===== src/rtl/serial_pattern_detector_if.sv =====
`default_nettype none
// ============================================================================
//  Module   : serial_pattern_detector_if
//  Purpose  : Control, data and status bundle of the serial pattern detector.
//  Revision : 1.0  initial release
// ============================================================================
interface serial_pattern_detector_if #(
   parameter int CNT_W = 8
);
   logic             en;
   logic             clr;
   logic             d;
   logic             hit;
   logic [CNT_W-1:0] hit_cnt;
   logic             armed;

   modport master (
      output en, clr, d,
      input  hit, hit_cnt, armed
   );

   modport slave (
      input  en, clr, d,
      output hit, hit_cnt, armed
   );
endinterface
`default_nettype wire


===== src/rtl/serial_pattern_detector.sv =====
`default_nettype none
// ============================================================================
//  Module   : serial_pattern_detector
//  Purpose  : Detects a PAT_LEN-bit pattern (MSB first) in the sampled serial
//             stream; one-cycle hit pulse plus saturating hit counter.
//  Revision : 1.0  initial release
// ============================================================================
module serial_pattern_detector #(
   parameter int                 PAT_LEN = 4,
   parameter logic [PAT_LEN-1:0] PATTERN = 4'b1011,
   parameter bit                 OVERLAP = 1'b1,
   parameter int                 CNT_W   = 8
) (
   input logic                      clk,
   input logic                      rst_n,
   serial_pattern_detector_if.slave bus
);

   localparam int                  c_fill_w  = $clog2(PAT_LEN + 1);
   localparam logic [c_fill_w-1:0] c_full    = c_fill_w'(PAT_LEN);
   localparam logic [c_fill_w-1:0] c_last    = c_fill_w'(PAT_LEN - 1);
   localparam logic [CNT_W-1:0]    c_cnt_max = '1;

   typedef enum logic [0:0] {
      S_FILLING = 1'b0,
      S_ARMED   = 1'b1
   } state_t;

   state_t               r_state;
   state_t               w_state_nxt;
   logic [PAT_LEN-1:0]   r_shreg;
   logic [PAT_LEN-1:0]   w_shreg_nxt;
   logic [PAT_LEN-1:0]   w_shift;
   logic [c_fill_w-1:0]  r_fill;
   logic [c_fill_w-1:0]  w_fill_nxt;
   logic [CNT_W-1:0]     r_cnt;
   logic [CNT_W-1:0]     w_cnt_nxt;
   logic                 r_hit;
   logic                 w_hit_nxt;
   logic                 w_match;

   always_ff @(posedge clk) begin
      if (!rst_n || bus.clr) begin
         r_state <= S_FILLING;
         r_shreg <= '0;
         r_fill  <= '0;
         r_cnt   <= '0;
         r_hit   <= 1'b0;
      end else begin
         r_state <= w_state_nxt;
         r_shreg <= w_shreg_nxt;
         r_fill  <= w_fill_nxt;
         r_cnt   <= w_cnt_nxt;
         r_hit   <= w_hit_nxt;
      end
   end

   // The match looks at the history including the bit being sampled now,
   // so the pulse appears right after the edge that takes the last bit.
   always_comb begin
      w_shreg_nxt = r_shreg;
      w_fill_nxt  = r_fill;
      w_cnt_nxt   = r_cnt;
      w_hit_nxt   = 1'b0;
      w_shift     = {r_shreg[PAT_LEN-2:0], bus.d};
      w_match     = (r_fill >= c_last) && (w_shift == PATTERN);

      if (bus.en) begin
         w_shreg_nxt = w_shift;
         w_hit_nxt   = w_match;
         if (w_match && (r_cnt != c_cnt_max)) begin
            w_cnt_nxt = r_cnt + 1'b1;
         end
         if (w_match && !OVERLAP) begin
            w_fill_nxt = '0;
         end else if (r_fill != c_full) begin
            w_fill_nxt = r_fill + 1'b1;
         end
      end

      w_state_nxt = (w_fill_nxt == c_full) ? S_ARMED : S_FILLING;
   end

   assign bus.hit     = r_hit;
   assign bus.hit_cnt = r_cnt;
   assign bus.armed   = (r_state == S_ARMED);

endmodule
`default_nettype wire

===== src/flat_wrapper.sv =====
// flat-port wrapper written by rule: the top's interface ports become plain ports
module serial_pattern_detector_flat 
#(
   parameter int                 PAT_LEN = 4,
   parameter logic [PAT_LEN-1:0] PATTERN = 4'b1011,
   parameter bit                 OVERLAP = 1'b1,
   parameter int                 CNT_W   = 8
)
  (clk, rst_n, bus_en, bus_clr, bus_d, bus_hit, bus_hit_cnt, bus_armed);
  serial_pattern_detector_if #(.CNT_W(CNT_W)) bus_i ();
  input logic clk;
  input logic rst_n;
  input wire logic [$bits(bus_i.en)-1:0] bus_en;
  input wire logic [$bits(bus_i.clr)-1:0] bus_clr;
  input wire logic [$bits(bus_i.d)-1:0] bus_d;
  output wire logic [$bits(bus_i.hit)-1:0] bus_hit;
  output wire logic [$bits(bus_i.hit_cnt)-1:0] bus_hit_cnt;
  output wire logic [$bits(bus_i.armed)-1:0] bus_armed;
  assign bus_i.en = bus_en;
  assign bus_i.clr = bus_clr;
  assign bus_i.d = bus_d;
  assign bus_hit = bus_i.hit;
  assign bus_hit_cnt = bus_i.hit_cnt;
  assign bus_armed = bus_i.armed;
  serial_pattern_detector #(.PAT_LEN(PAT_LEN), .PATTERN(PATTERN), .OVERLAP(OVERLAP), .CNT_W(CNT_W)) u_core (.clk(clk), .rst_n(rst_n), .bus(bus_i));
endmodule

===== config.mk =====
export PLATFORM = ihp-sg13g2
export DESIGN_NAME = serial_pattern_detector_flat
export DESIGN_NICKNAME = d
export VERILOG_FILES = /design/src/rtl/serial_pattern_detector_if.sv /design/src/rtl/serial_pattern_detector.sv /design/src/flat_wrapper.sv
export SDC_FILE = /design/constraint.sdc
export NUM_CORES = 1
export LEC_CHECK = 0
export BUFFER_PORTS_ARGS = -buffer_cell sg13g2_buf_2
export CAP_MARGIN = 30
export CORE_AREA = 20 20 83 86
export DETAILED_ROUTE_END_ITERATION = 10
export DIE_AREA = 0 0 103 106
export SYNTH_ARGS = -nofsm -noshare
export SYNTH_HDL_FRONTEND = slang
export SYNTH_SLANG_ARGS = --single-unit

===== constraint.sdc =====
create_clock -name clk -period 1.55 [get_ports clk]
set_input_delay 0.155 -clock clk [delete_from_list [all_inputs] [get_ports clk]]
set_output_delay 0.155 -clock clk [all_outputs]
set_load 0.02 [all_outputs]

===== ihp-sg13g2_excerpts/config.mk =====
# From ihp-sg13g2/config.mk (excerpt)
# A value set with ?= is a default, which the design's own settings replace.
export DONT_USE_CELLS += \
sg13g2_lgcp_1 \
sg13g2_sighold \
sg13g2_slgcp_1 \
sg13g2_dfrbp_2
export CORE_MARGIN ?= 17.5
export PLACE_DENSITY ?= 0.65
export MIN_ROUTING_LAYER    ?= Metal2
export MAX_ROUTING_LAYER    ?= Metal5

===== ihp-sg13g2_excerpts/tech.lef =====
# From ihp-sg13g2/lef/sg13g2_tech.lef (excerpt)
LAYER Metal2
  TYPE ROUTING ;
  DIRECTION VERTICAL ;
  PITCH 0.48 ;
  WIDTH 0.20 ;
END Metal2
LAYER Metal3
  TYPE ROUTING ;
  DIRECTION HORIZONTAL ;
  PITCH 0.42 ;
  WIDTH 0.20 ;
END Metal3
LAYER Metal4
  TYPE ROUTING ;
  DIRECTION VERTICAL ;
  PITCH 0.48 ;
  WIDTH 0.20 ;
END Metal4
LAYER Metal5
  TYPE ROUTING ;
  DIRECTION HORIZONTAL ;
  PITCH 0.42 ;
  WIDTH 0.20 ;
END Metal5
# From ihp-sg13g2/lef/sg13g2_stdcell.lef (excerpt)
SITE CoreSite
  CLASS CORE ;
  SIZE 0.48 BY 3.78 ;
END CoreSite

===== ihp-sg13g2_excerpts/setRC.tcl =====
# From ihp-sg13g2/setRC.tcl (excerpt)
# kohm/um and pF/um, for estimates until the routed wires are extracted.
set_layer_rc -layer Metal2 -resistance 2.53519E-03 -capacitance 1.69121E-04
set_layer_rc -layer Metal3 -resistance 1.54329E-03 -capacitance 1.82832E-04
set_layer_rc -layer Metal4 -resistance 6.31424E-04 -capacitance 1.66454E-04
set_layer_rc -layer Metal5 -resistance 6.84051E-04 -capacitance 8.57431E-05
set_wire_rc -signal -resistance 2.07259E-03 -capacitance 1.73072E-04
set_wire_rc -clock -resistance 2.48603E-03 -capacitance 1.44812E-04

===== ihp-sg13g2_excerpts/cells.lib =====
/* Excerpt of the cell library that the flow read, with its values unchanged. Cells: for some kinds
   of gate, the type with the most total area after synthesis of run 1. Some cells of the worst
   setup path after layout of run 1 are included. Some of that path's arcs have their delay table,
   in full. Other cells, attributes and tables are omitted. */
/* ihp-sg13g2/lib/sg13g2_stdcell_typ_1p20V_25C.lib */
library (sg13g2_stdcell_typ_1p20V_25C) {
  delay_model : table_lookup;
  capacitive_load_unit (1,pf);
  leakage_power_unit : "1pW";
  time_unit : "1ns";
  voltage_unit : "1V";
  input_threshold_pct_fall : 50;
  input_threshold_pct_rise : 50;
  nom_temperature : 25;
  nom_voltage : 1.2;
  output_threshold_pct_fall : 50;
  output_threshold_pct_rise : 50;
  slew_lower_threshold_pct_fall : 20;
  slew_lower_threshold_pct_rise : 20;
  slew_upper_threshold_pct_fall : 80;
  slew_upper_threshold_pct_rise : 80;
  operating_conditions (sg13g2_stdcell_typ_1p20V_25C) {
    process : 1;
    temperature : 25;
    voltage : 1.2;
  }
  lu_table_template (TIMING_DELAY_7x7ds1) {
    variable_1 : input_net_transition;
    variable_2 : total_output_net_capacitance;
  }
  cell (sg13g2_a21oi_1) {
    area : 9.072;
    cell_leakage_power : 114.477;
    pin (Y) {
      direction : "output";
      function : "!((A1*A2)+B1)";
      max_capacitance : 0.3;
      timing () {
        related_pin : "A2";
        timing_sense : negative_unate;
        timing_type : combinational;
        cell_fall (TIMING_DELAY_7x7ds1) {
          index_1 ("0.0186, 0.0966, 0.174, 0.3294, 0.6408, 1.263, 2.5074");
          index_2 ("0.001, 0.0234, 0.039, 0.0648, 0.108, 0.18, 0.3");
          values ( \
            "0.0437264, 0.138243, 0.202253, 0.307777, 0.484323, 0.777835, 1.26719", \
            "0.0725252, 0.175583, 0.240124, 0.345771, 0.522307, 0.816419, 1.30523", \
            "0.0914559, 0.207923, 0.275062, 0.381905, 0.558629, 0.85247, 1.34211", \
            "0.117786, 0.261257, 0.336195, 0.449849, 0.629933, 0.924408, 1.41415", \
            "0.153592, 0.344823, 0.436272, 0.566693, 0.762833, 1.06775, 1.55973", \
            "0.200996, 0.46861, 0.587389, 0.752247, 0.983912, 1.32493, 1.84301", \
            "0.265774, 0.637842, 0.805929, 1.027, 1.32473, 1.73945, 2.33171" \
          );
        }
      }
    }
    pin (A1) {
      direction : "input";
      capacitance : 0.00301392;
    }
    pin (A2) {
      direction : "input";
      capacitance : 0.00304949;
    }
    pin (B1) {
      direction : "input";
      capacitance : 0.00287829;
    }
  }
  cell (sg13g2_dfrbpq_1) {
    area : 48.9888;
    cell_leakage_power : 510.516;
    pin (Q) {
      direction : "output";
      function : "IQ";
      max_capacitance : 0.3;
    }
    pin (CLK) {
      direction : "input";
      capacitance : 0.00276968;
    }
    pin (D) {
      direction : "input";
      capacitance : 0.00141962;
    }
    pin (RESET_B) {
      direction : "input";
      capacitance : 0.00508666;
    }
    ff (IQ,IQN) {
      clear : "RESET_B'";
      clocked_on : "CLK";
      next_state : "D";
    }
  }
  cell (sg13g2_nor2_1) {
    area : 7.2576;
    cell_leakage_power : 82.9235;
    pin (Y) {
      direction : "output";
      function : "!(A+B)";
      max_capacitance : 0.3;
    }
    pin (A) {
      direction : "input";
      capacitance : 0.00304068;
    }
    pin (B) {
      direction : "input";
      capacitance : 0.00291906;
    }
  }
  cell (sg13g2_nor4_2) {
    area : 21.7728;
    pin (Y) {
      direction : "output";
      function : "!(A+B+C+D)";
      max_capacitance : 0.6;
      timing () {
        related_pin : "C";
        timing_sense : negative_unate;
        timing_type : combinational;
        cell_rise (TIMING_DELAY_7x7ds1) {
          index_1 ("0.0186, 0.0966, 0.174, 0.3294, 0.6408, 1.263, 2.5074");
          index_2 ("0.001, 0.0468, 0.078, 0.1296, 0.216, 0.36, 0.6");
          values ( \
            "0.0914896, 0.366506, 0.550948, 0.855455, 1.36546, 2.2153, 3.6316", \
            "0.115165, 0.392629, 0.577629, 0.883228, 1.39341, 2.24354, 3.6603", \
            "0.13108, 0.416917, 0.602156, 0.908036, 1.41844, 2.26848, 3.6865", \
            "0.153907, 0.466131, 0.653109, 0.959166, 1.47017, 2.32141, 3.73868", \
            "0.184139, 0.555214, 0.753106, 1.06475, 1.57717, 2.42881, 3.84633", \
            "0.230443, 0.693614, 0.92144, 1.25852, 1.78741, 2.64101, 4.05772", \
            "0.308915, 0.898428, 1.17894, 1.57503, 2.16212, 3.05847, 4.48963" \
          );
        }
      }
    }
    pin (A) {
      direction : "input";
      capacitance : 0.00575888;
    }
    pin (B) {
      direction : "input";
      capacitance : 0.00571716;
    }
    pin (C) {
      direction : "input";
      capacitance : 0.00567206;
    }
    pin (D) {
      direction : "input";
      capacitance : 0.00553397;
    }
  }
  cell (sg13g2_o21ai_1) {
    area : 9.072;
    cell_leakage_power : 126.64;
    pin (Y) {
      direction : "output";
      function : "!((A1+A2)*B1)";
      max_capacitance : 0.3;
    }
    pin (A1) {
      direction : "input";
      capacitance : 0.00337155;
    }
    pin (A2) {
      direction : "input";
      capacitance : 0.0033406;
    }
    pin (B1) {
      direction : "input";
      capacitance : 0.00320963;
    }
  }
}

# [Cells and area after synthesis of run 1, for the excerpt's cell types]
[synth_cell_usage] cell_type="dfrbpq_1" count=16 total_area_um2=783.8
[synth_cell_usage] cell_type="a21oi_1" count=13 total_area_um2=117.9
[synth_cell_usage] cell_type="nor2_1" count=11 total_area_um2=79.8
[synth_cell_usage] cell_type="o21ai_1" count=5 total_area_um2=45.4
[synth_cell_usage] cell_type="nor4_2" count=1 total_area_um2=21.8
[synth_cell_usage] cell_type="types not in the excerpt (19)" count=38 total_area_um2=372.0
[synth_cell_usage] cell_type="total" count=84 total_area_um2=1420.7

# [Worst setup path after layout of run 1, arc by arc]
# With extracted wires. A load is pins plus wire; the timer also models wire resistance, so a delay can differ from the table's value at that load.
[layout_path_start] path_kind="register -> register" launch_clk_at_ns=0.1782
[layout_arcs] cell_type="dfrbpq_1" arc="CLK -> Q" edge_in_out="rise -> rise" input_wire_delay_ns=0.0000 input_slew_ns=0.0494 load_pF=0.0265 arc_delay_ns=0.2451 t_out_ns=0.4232
[layout_arcs] cell_type="nand4_1" arc="B -> Y" edge_in_out="rise -> fall" input_wire_delay_ns=0.0002 input_slew_ns=0.1132 load_pF=0.0180 arc_delay_ns=0.2423 t_out_ns=0.6657
[layout_arcs] cell_type="nor4_2" arc="C -> Y" edge_in_out="fall -> rise" input_wire_delay_ns=0.0002 input_slew_ns=0.2271 load_pF=0.0166 arc_delay_ns=0.2394 t_out_ns=0.9052
[layout_arcs] cell_type="a21oi_1" arc="A2 -> Y" edge_in_out="rise -> fall" input_wire_delay_ns=0.0002 input_slew_ns=0.2084 load_pF=0.0034 arc_delay_ns=0.1106 t_out_ns=1.0160
[layout_arcs] cell_type="nor2b_1" arc="B_N -> Y" edge_in_out="fall -> fall" input_wire_delay_ns=0.0000 input_slew_ns=0.0625 load_pF=0.0020 arc_delay_ns=0.0802 t_out_ns=1.0963
[layout_path_end] t_arrival_ns=1.0963 required_ns=1.6218 setup_slack_ns=0.5255

==> metrics, run 1 <==
outcome=finished clean; drt via density=5.403; wire length per cell=19.11 microns; Synth warnings=1; critical path's largest stage delay=250 ps; Worst-Skew Late Latency=180 ps; switching share of total power=0.1449; antenna-violating nets left=0; number of buffers created by CTS=5; CP Cell Sequence=nand4_1 > nor4_2 > a21oi_1 > nor2b_1; initial antenna violation count=0; Crit Path Max Fanout=7; PostCTS Resize Cnt=0; Max VDD drop=0.003120 V; Slew HR=0.9094; PD cells=431.7 mW/mm^2; type of the tightest min-delay check=in -> reg; Hold-fix buffers, CTS=0; unrepaired setup endpoints after global routing=no; vias in the first global route=656; Die W=103 microns; switching power=0.1069 mW; Antenna Diode Count=0; Routability Congestion=0.4838; layout net count=126; Crit path buffers/inverters=0; Vias=643; startpoint types=register; internal power=0.6308 mW; Remaining DRCs=0; GRT Util Overall=0.03208; clk sinks=16; clock tree from TritonCTS=done; Root Buffer=buf_2; worst slack, placed=525.9 ps; Clock Tree Buf Depth=2; worst path arrival time=1100 ps; Final Critical Period=1024 ps; critical path type=reg -> reg; die area=0.01092 sq mm; Max Clock Skew=4.865 ps; Syn Inst Count=84; worst hold slack=143.9 ps; measured slew at the worst slew-check pin=227.1 ps; fmax=976.1 MHz; CP max stage cell=dfrbpq_1; largest net degree at the start of global routing=9; io pins=15; Total Power=0.7378 mW; CP required=1620 ps; Synth Cell Area=0.001421 sq mm; max-fanout violation count=0; Max-Cap Viols=0; Leak=133.9 nW; Post-CTS Setup Bufs=0; n_taps=0; layout filler cell count=231; FF+latch count, synth=16; sequential fraction of design power=0.759; Initial DRC Count=22; CORE AREA=0.003774 sq mm; initial core utilization=0.3764; htree depth=2; fin. max-slew vios=0; final hold vios=0; Pre-antenna DRT Iters=4; Die Y=106 microns; DP Wirelength=1.783 mm; setup violators final=0; Mapped Avg Cell Area=16.91 sq um; Area Overhead vs Synth=20.31%; post-layout util=0.4529; setup TNS=0 ps; clock power share=0.210; Setup crit end kind=register; final wirelength=2.274 mm; Cell variety after synth=24; Worst-path clk slew=50 ps; worst setup margin=525.5 ps; sequential-to-total area share from yosys stat=0.5517; Site Rows=16; first-pass GRT wire length=3.722 mm; Top delay family on crit path=simple AND/OR/NAND/NOR gates; final worst-path cycle share=0.6610; share of layout cells above drive strength 1=0.1933; combinational share of power=0.031; grt total ovfl=0; port bufs=14
kinds of logic (layout without fill, tap and decap cells):
family | Yosys count | after routing | share of synthesized area
flip-flops | 16 | 16 | 0.5517
AND/OR/NAND/NOR | 41 | 41 | 0.2746
other | 1 | 16 | 0.005109
XOR/XNOR | 1 | 1 | 0.01022
buffers and inverters | 5 | 25 | 0.02043
AO/OA/AOI/OAI | 19 | 19 | 0.1252
multiplexers | 1 | 1 | 0.01277
path summary, 6_finish.rpt:
check                             start                     to  slack, ps  depth (start not counted)
setup / recovery  u_core.bus.hit_cnt[0]  u_core.bus.hit_cnt[5]        530                          4
setup reg to reg  u_core.bus.hit_cnt[0]  u_core.bus.hit_cnt[5]        530                          4
hold reg to reg   u_core.bus.hit_cnt[2]  u_core.bus.hit_cnt[2]        320                          2
hold / removal                    rst_n  u_core.bus.hit_cnt[7]        140                          3
cells in the mapped netlist (all sizes together):
| cell type | number | area [sq um] |
|---|---|---|
| a21oi | 13 | 117.9 |
| a221oi | 1 | 14.52 |
| and2 | 1 | 9.072 |
| buf | 1 | 7.258 |
| dfrbpq | 16 | 783.8 |
| inv | 4 | 21.77 |
| mux2 | 1 | 18.14 |
| nand2 | 7 | 54.43 |
| nand2b | 4 | 36.29 |
| nand3 | 1 | 9.072 |
| nand3b | 2 | 25.40 |
| nand4 | 3 | 32.66 |
| nor2 | 11 | 79.83 |
| nor2b | 5 | 45.36 |
| nor3 | 3 | 34.47 |
| nor4 | 1 | 21.77 |
| o21ai | 5 | 45.36 |
| or3 | 2 | 27.22 |
| or4 | 1 | 14.52 |
| tiehi | 1 | 7.258 |
| xnor2 | 1 | 14.52 |
per-stage QoR:
step	instances	cell area, sq um
after floorplan	99	1530
after global placement	114	1664
after detailed placement	114	1664
after CTS	119	1709
after global routing	119	1709
final	119	1709
sequential cells by signal, summed over array words and instances (netlist names):
signal              cells
u_core.bus.hit_cnt      8
u_core.r_fill           3
u_core.r_shreg          3
u_core.bus.armed        1
u_core.bus.hit          1
power by group through the flow:
stage          combinational, mW  clock, mW  sequential [mW]
3_5_place_dp              0.0227          0            0.568
2_1_floorplan             0.0144          0            0.568
5_1_grt                   0.0266      0.177            0.559
3_3_place_gp              0.0220          0            0.568
4_1_cts                   0.0227      0.159            0.560
6_report                  0.0231      0.155            0.560
layer usage:
metal | track usage | share of wire | routed length (microns) | up-vias
Metal5 | 0 | 0 | 0 | -
Metal4 | 0 | 0.022 | 49 | 0
Metal3 | 0.04246 | 0.40 | 918 | 10
Metal2 | 0.09379 | 0.57 | 1306 | 275
Metal1 | - | - | - | 358
tightest hold or removal path, stage by stage:
cell,delay [ps]
buf_2,60
nand2b_1,40
nor2_1,40
final cells by class:
cell class	count	area (sq um)	share of cell area
sequential	16	783.8	0.4586
multi-input combinational	62	600.6	0.3514
timing repair buffer	16	141.5	0.08280
tie	16	116.1	0.06794
clock buffer	5	45.36	0.02654
inverter	4	21.77	0.01274
placed cells by master, fill, tap and decap left out, drive strengths merged, types with 2 or more instances in the layout:
| master | Yosys | layout |
|---|---|---|
| a21oi | 13 | 13 |
| buf | 1 | 21 |
| dfrbpq | 16 | 16 |
| inv | 4 | 4 |
| nand2 | 7 | 7 |
| nand2b | 4 | 4 |
| nand3b | 2 | 2 |
| nand4 | 3 | 3 |
| nor2 | 11 | 11 |
| nor2b | 5 | 5 |
| nor3 | 3 | 3 |
| o21ai | 5 | 5 |
| or3 | 2 | 2 |
| tiehi | 1 | 16 |
Note: power is estimated with default switching activity, not from simulation.
==> run 2: changes to the inputs <==
--- a/config.mk
+++ b/config.mk
@@ -5,6 +5,7 @@
 export SDC_FILE = /design/constraint.sdc
 export NUM_CORES = 1
 export LEC_CHECK = 0
+export ABC_AREA = 1
 export BUFFER_PORTS_ARGS = -buffer_cell sg13g2_buf_2
 export CAP_MARGIN = 30
 export CORE_AREA = 20 20 83 86
==> constraint.sdc (replaced) <==
create_clock -name clk -period 1 [get_ports clk]
set_input_delay 0.1 -clock clk [delete_from_list [all_inputs] [get_ports clk]]
set_output_delay 0.1 -clock clk [all_outputs]
set_load 0.02 [all_outputs]
==> run 2 against run 1 <==
  * Combinational power up 50%
  * Area after synthesis grew 2.3%
  * Fmax grew 6.1%
  * Sequential share of layout area shrank 4.5 points
  * Largest cell class unchanged
  * Power is 61% higher
  * Critical path type unchanged
  * Synthesized cell count increased by 9.5%
  * Sequential power is 56% higher
  * Die area is the same
==> metrics, run 2 <==
final hold vios=0 (unchanged); most frequent cells in the layout=buf_2 (21), buf_1 (20), tiehi (16); critical path type=reg -> reg; critical path's largest stage delay=200 ps (-50 ps); setup TNS=0 ps (unchanged); Hold-fix buffers, CTS=0 (unchanged); Final Critical Period=965.3 ps (-59.22 ps); Worst-Skew Late Latency=190 ps (about the same); clk sinks=16 (unchanged); Synth warnings=1 (unchanged); Worst-path clk slew=50 ps (about the same); Slew HR=0.9480 (+0.03857); Root Buffer=buf_2; fin. max-slew vios=0 (unchanged); CP max stage cell=dfrbpq_2; final wirelength=2.468 mm (+8.5%); outcome=finished clean; unrepaired setup endpoints after global routing=yes; Setup crit end kind=register; placed insts=134 (+18%); n_taps=0 (unchanged); FF+latch count, synth=16 (unchanged); sequential-to-total area share from yosys stat=0.5393 (-0.01240); DR WL Metal4=26 microns (-47%); Die Y=106 microns (unchanged); Clock Tree Buf Depth=2 (unchanged); grt total ovfl=0 (unchanged); Synth top area share=0.5393 (-0.01240); drt via density=4.764 (-12%); worst hold slack=90.03 ps (-53.90 ps); share of layout cells above drive strength 1=0.2365 (+0.04321); measured slew at the worst slew-check pin=130.4 ps (-96.71 ps); Die W=103 microns (unchanged); Area Overhead vs Synth=31.96%; Pre-antenna DRT Iters=4 (unchanged); CORE AREA=0.003774 sq mm (unchanged); worst setup margin=34.74 ps (-490.8 ps); commonest non-fill, non-tap cell in the layout=buf_2; Synth top cells by count=dfrbpq_1 (16), inv_1 (12), nand2_1 (12), nand3_1 (12), a21oi_1 (11); Max-Cap Viols=0 (unchanged); wire length per cell=16.68 microns (-13%); Crit Path Max Fanout=3 (-4); Antenna Diode Count=0 (unchanged); Leak=121.5 nW (-9.3%); Max VDD drop=0.003575 V (+15%); type of the tightest min-delay check=in -> reg; clock tree from TritonCTS=done; antenna-violating nets left=0 (unchanged); Routability Congestion=0.4966 (+2.6%); initial antenna violation count=0 (unchanged); Placement Cell Area=0.001789 sq mm (+7.5%); io pins=15 (unchanged); vias in the first global route=686 (+4.6%); first-pass GRT wire length=4.024 mm (+8.1%); Mapped Avg Cell Area=15.80 sq um (-6.6%); worst slack, placed=-24.60 ps (-550.5 ps); Synth Cell Area=0.001453 sq mm (+2.3%); PD cells=618.6 mW/mm^2 (+43%); setup violators final=0 (unchanged); ranking of synthesized cells by area=dfrbpq_1 (54%), nand3_1 (7.5%), a21oi_1 (6.9%); Layout Cell Area excl Fill=0.001918 sq mm (+12%); CP required=1060 ps (-560 ps); Site Rows=16 (unchanged); initial core utilization=0.3851 (+0.008654); top_reg_cell synth=dfrbpq_1; Max Clock Skew=4.388 ps (-0.4770 ps); Metal2 WL=1.399 mm (+7.1%); worst path arrival time=1030 ps (-70 ps); CP Cell Sequence=nand3_1 > nor3_2 > buf_1 > xor2_1 > nand3_1 > a21oi_1; Metal3 WL=1.042 mm (+14%); max reg flops=8 (unchanged); Cell variety after synth=19 (-21%); Syn Inst Count=92 (+9.5%); number of buffers created by CTS=5 (unchanged); die area=0.01092 sq mm (unchanged); max-fanout violation count=0 (unchanged); htree depth=2 (unchanged); final worst-path cycle share=0.9653 (+0.3043); Remaining DRCs=0 (unchanged); largest net degree at the start of global routing=7 (-2); Vias=705 (+9.6%); layout net count=152 (+21%); Post-Layout Cell Count=148 (+24%); DP Wirelength=1.919 mm (+7.7%); fmax=1036 MHz (+6.1%); post-synth top area cell=dfrbpq_1; port bufs=14 (unchanged); GRT Util Overall=0.03535 (+0.003275); Initial DRC Count=37 (+68%); most frequent cell on the critical path=nand3_1; startpoint types=register; most common cell in the netlist=dfrbpq_1
-- run 2: metal layers --
metal	GRT usage	part of all wire	vias up
Metal5	0	0	-
Metal4	0	0.011	0
Metal3	0.05365	0.42	7
Metal2	0.09379	0.57	288
Metal1	-	-	410
-- run 2: path summary, 6_finish.rpt --
check        slack (ps)                  start               endpoint  cells past startpoint
max                  30  u_core.bus.hit_cnt[2]  u_core.bus.hit_cnt[5]                      6
min                  90                  bus_d      u_core.r_shreg[0]                      3
max reg2reg          30  u_core.bus.hit_cnt[2]  u_core.bus.hit_cnt[5]                      6
min reg2reg         300      u_core.r_shreg[2]      u_core.r_shreg[2]                      2
-- run 2: metrics by stage --
step	util	total power, mW
6_report	0.5082	1.186
5_1_grt	0.5082	1.234
4_1_cts	0.4962	1.196
3_5_place_dp	0.4740	0.9170
3_3_place_gp	0.4740	0.9162
2_1_floorplan	-	0.9022
-- run 2: cells by family after synthesis --
kind of cell | share of synthesized area
AOI/OAI and AO/OA | 0.09363
buffers and inverters | 0.04494
xor gates and xnor gates | 0.04994
and+or+nand+nor | 0.2672
other | 0.004994
DFF | 0.5393
-- run 2: worst max-delay path: cells and delay by family (launching register included) --
kind / cells / cell delay (ps)
AOI/OAI and AO/OA: 1 / 80
xor gates and xnor gates: 1 / 120
buffers and inverters: 1 / 120
DFF: 1 / 200
and+or+nand+nor: 3 / 320
-- run 2: area by class of cell --
class / count / area, sq um
Fill cell: 229 / 1856
Sequential cell: 16 / 792.9
Multi-Input combinational cell: 63 / 607.8
Timing Repair Buffer: 33 / 268.5
Tie cell: 16 / 116.1
Clock buffer: 8 / 67.13
Inverter: 12 / 65.32
-- run 2: where the power goes --
| group | total (mW) | internal [mW] | switching, mW |
|---|---|---|---|
| Combinational | 0.0346 | 0.0121 | 0.0225 |
| Sequential | 0.871 | 0.869 | 0.00213 |
| Clock | 0.280 | 0.132 | 0.148 |
-- run 2: repair_timing --
item,CTS,global route
pin swaps,1,5
setup buffers,2,5
gates cloned,0,0
endpoints found under the setup margin,5,6
gates resized for setup,0,6
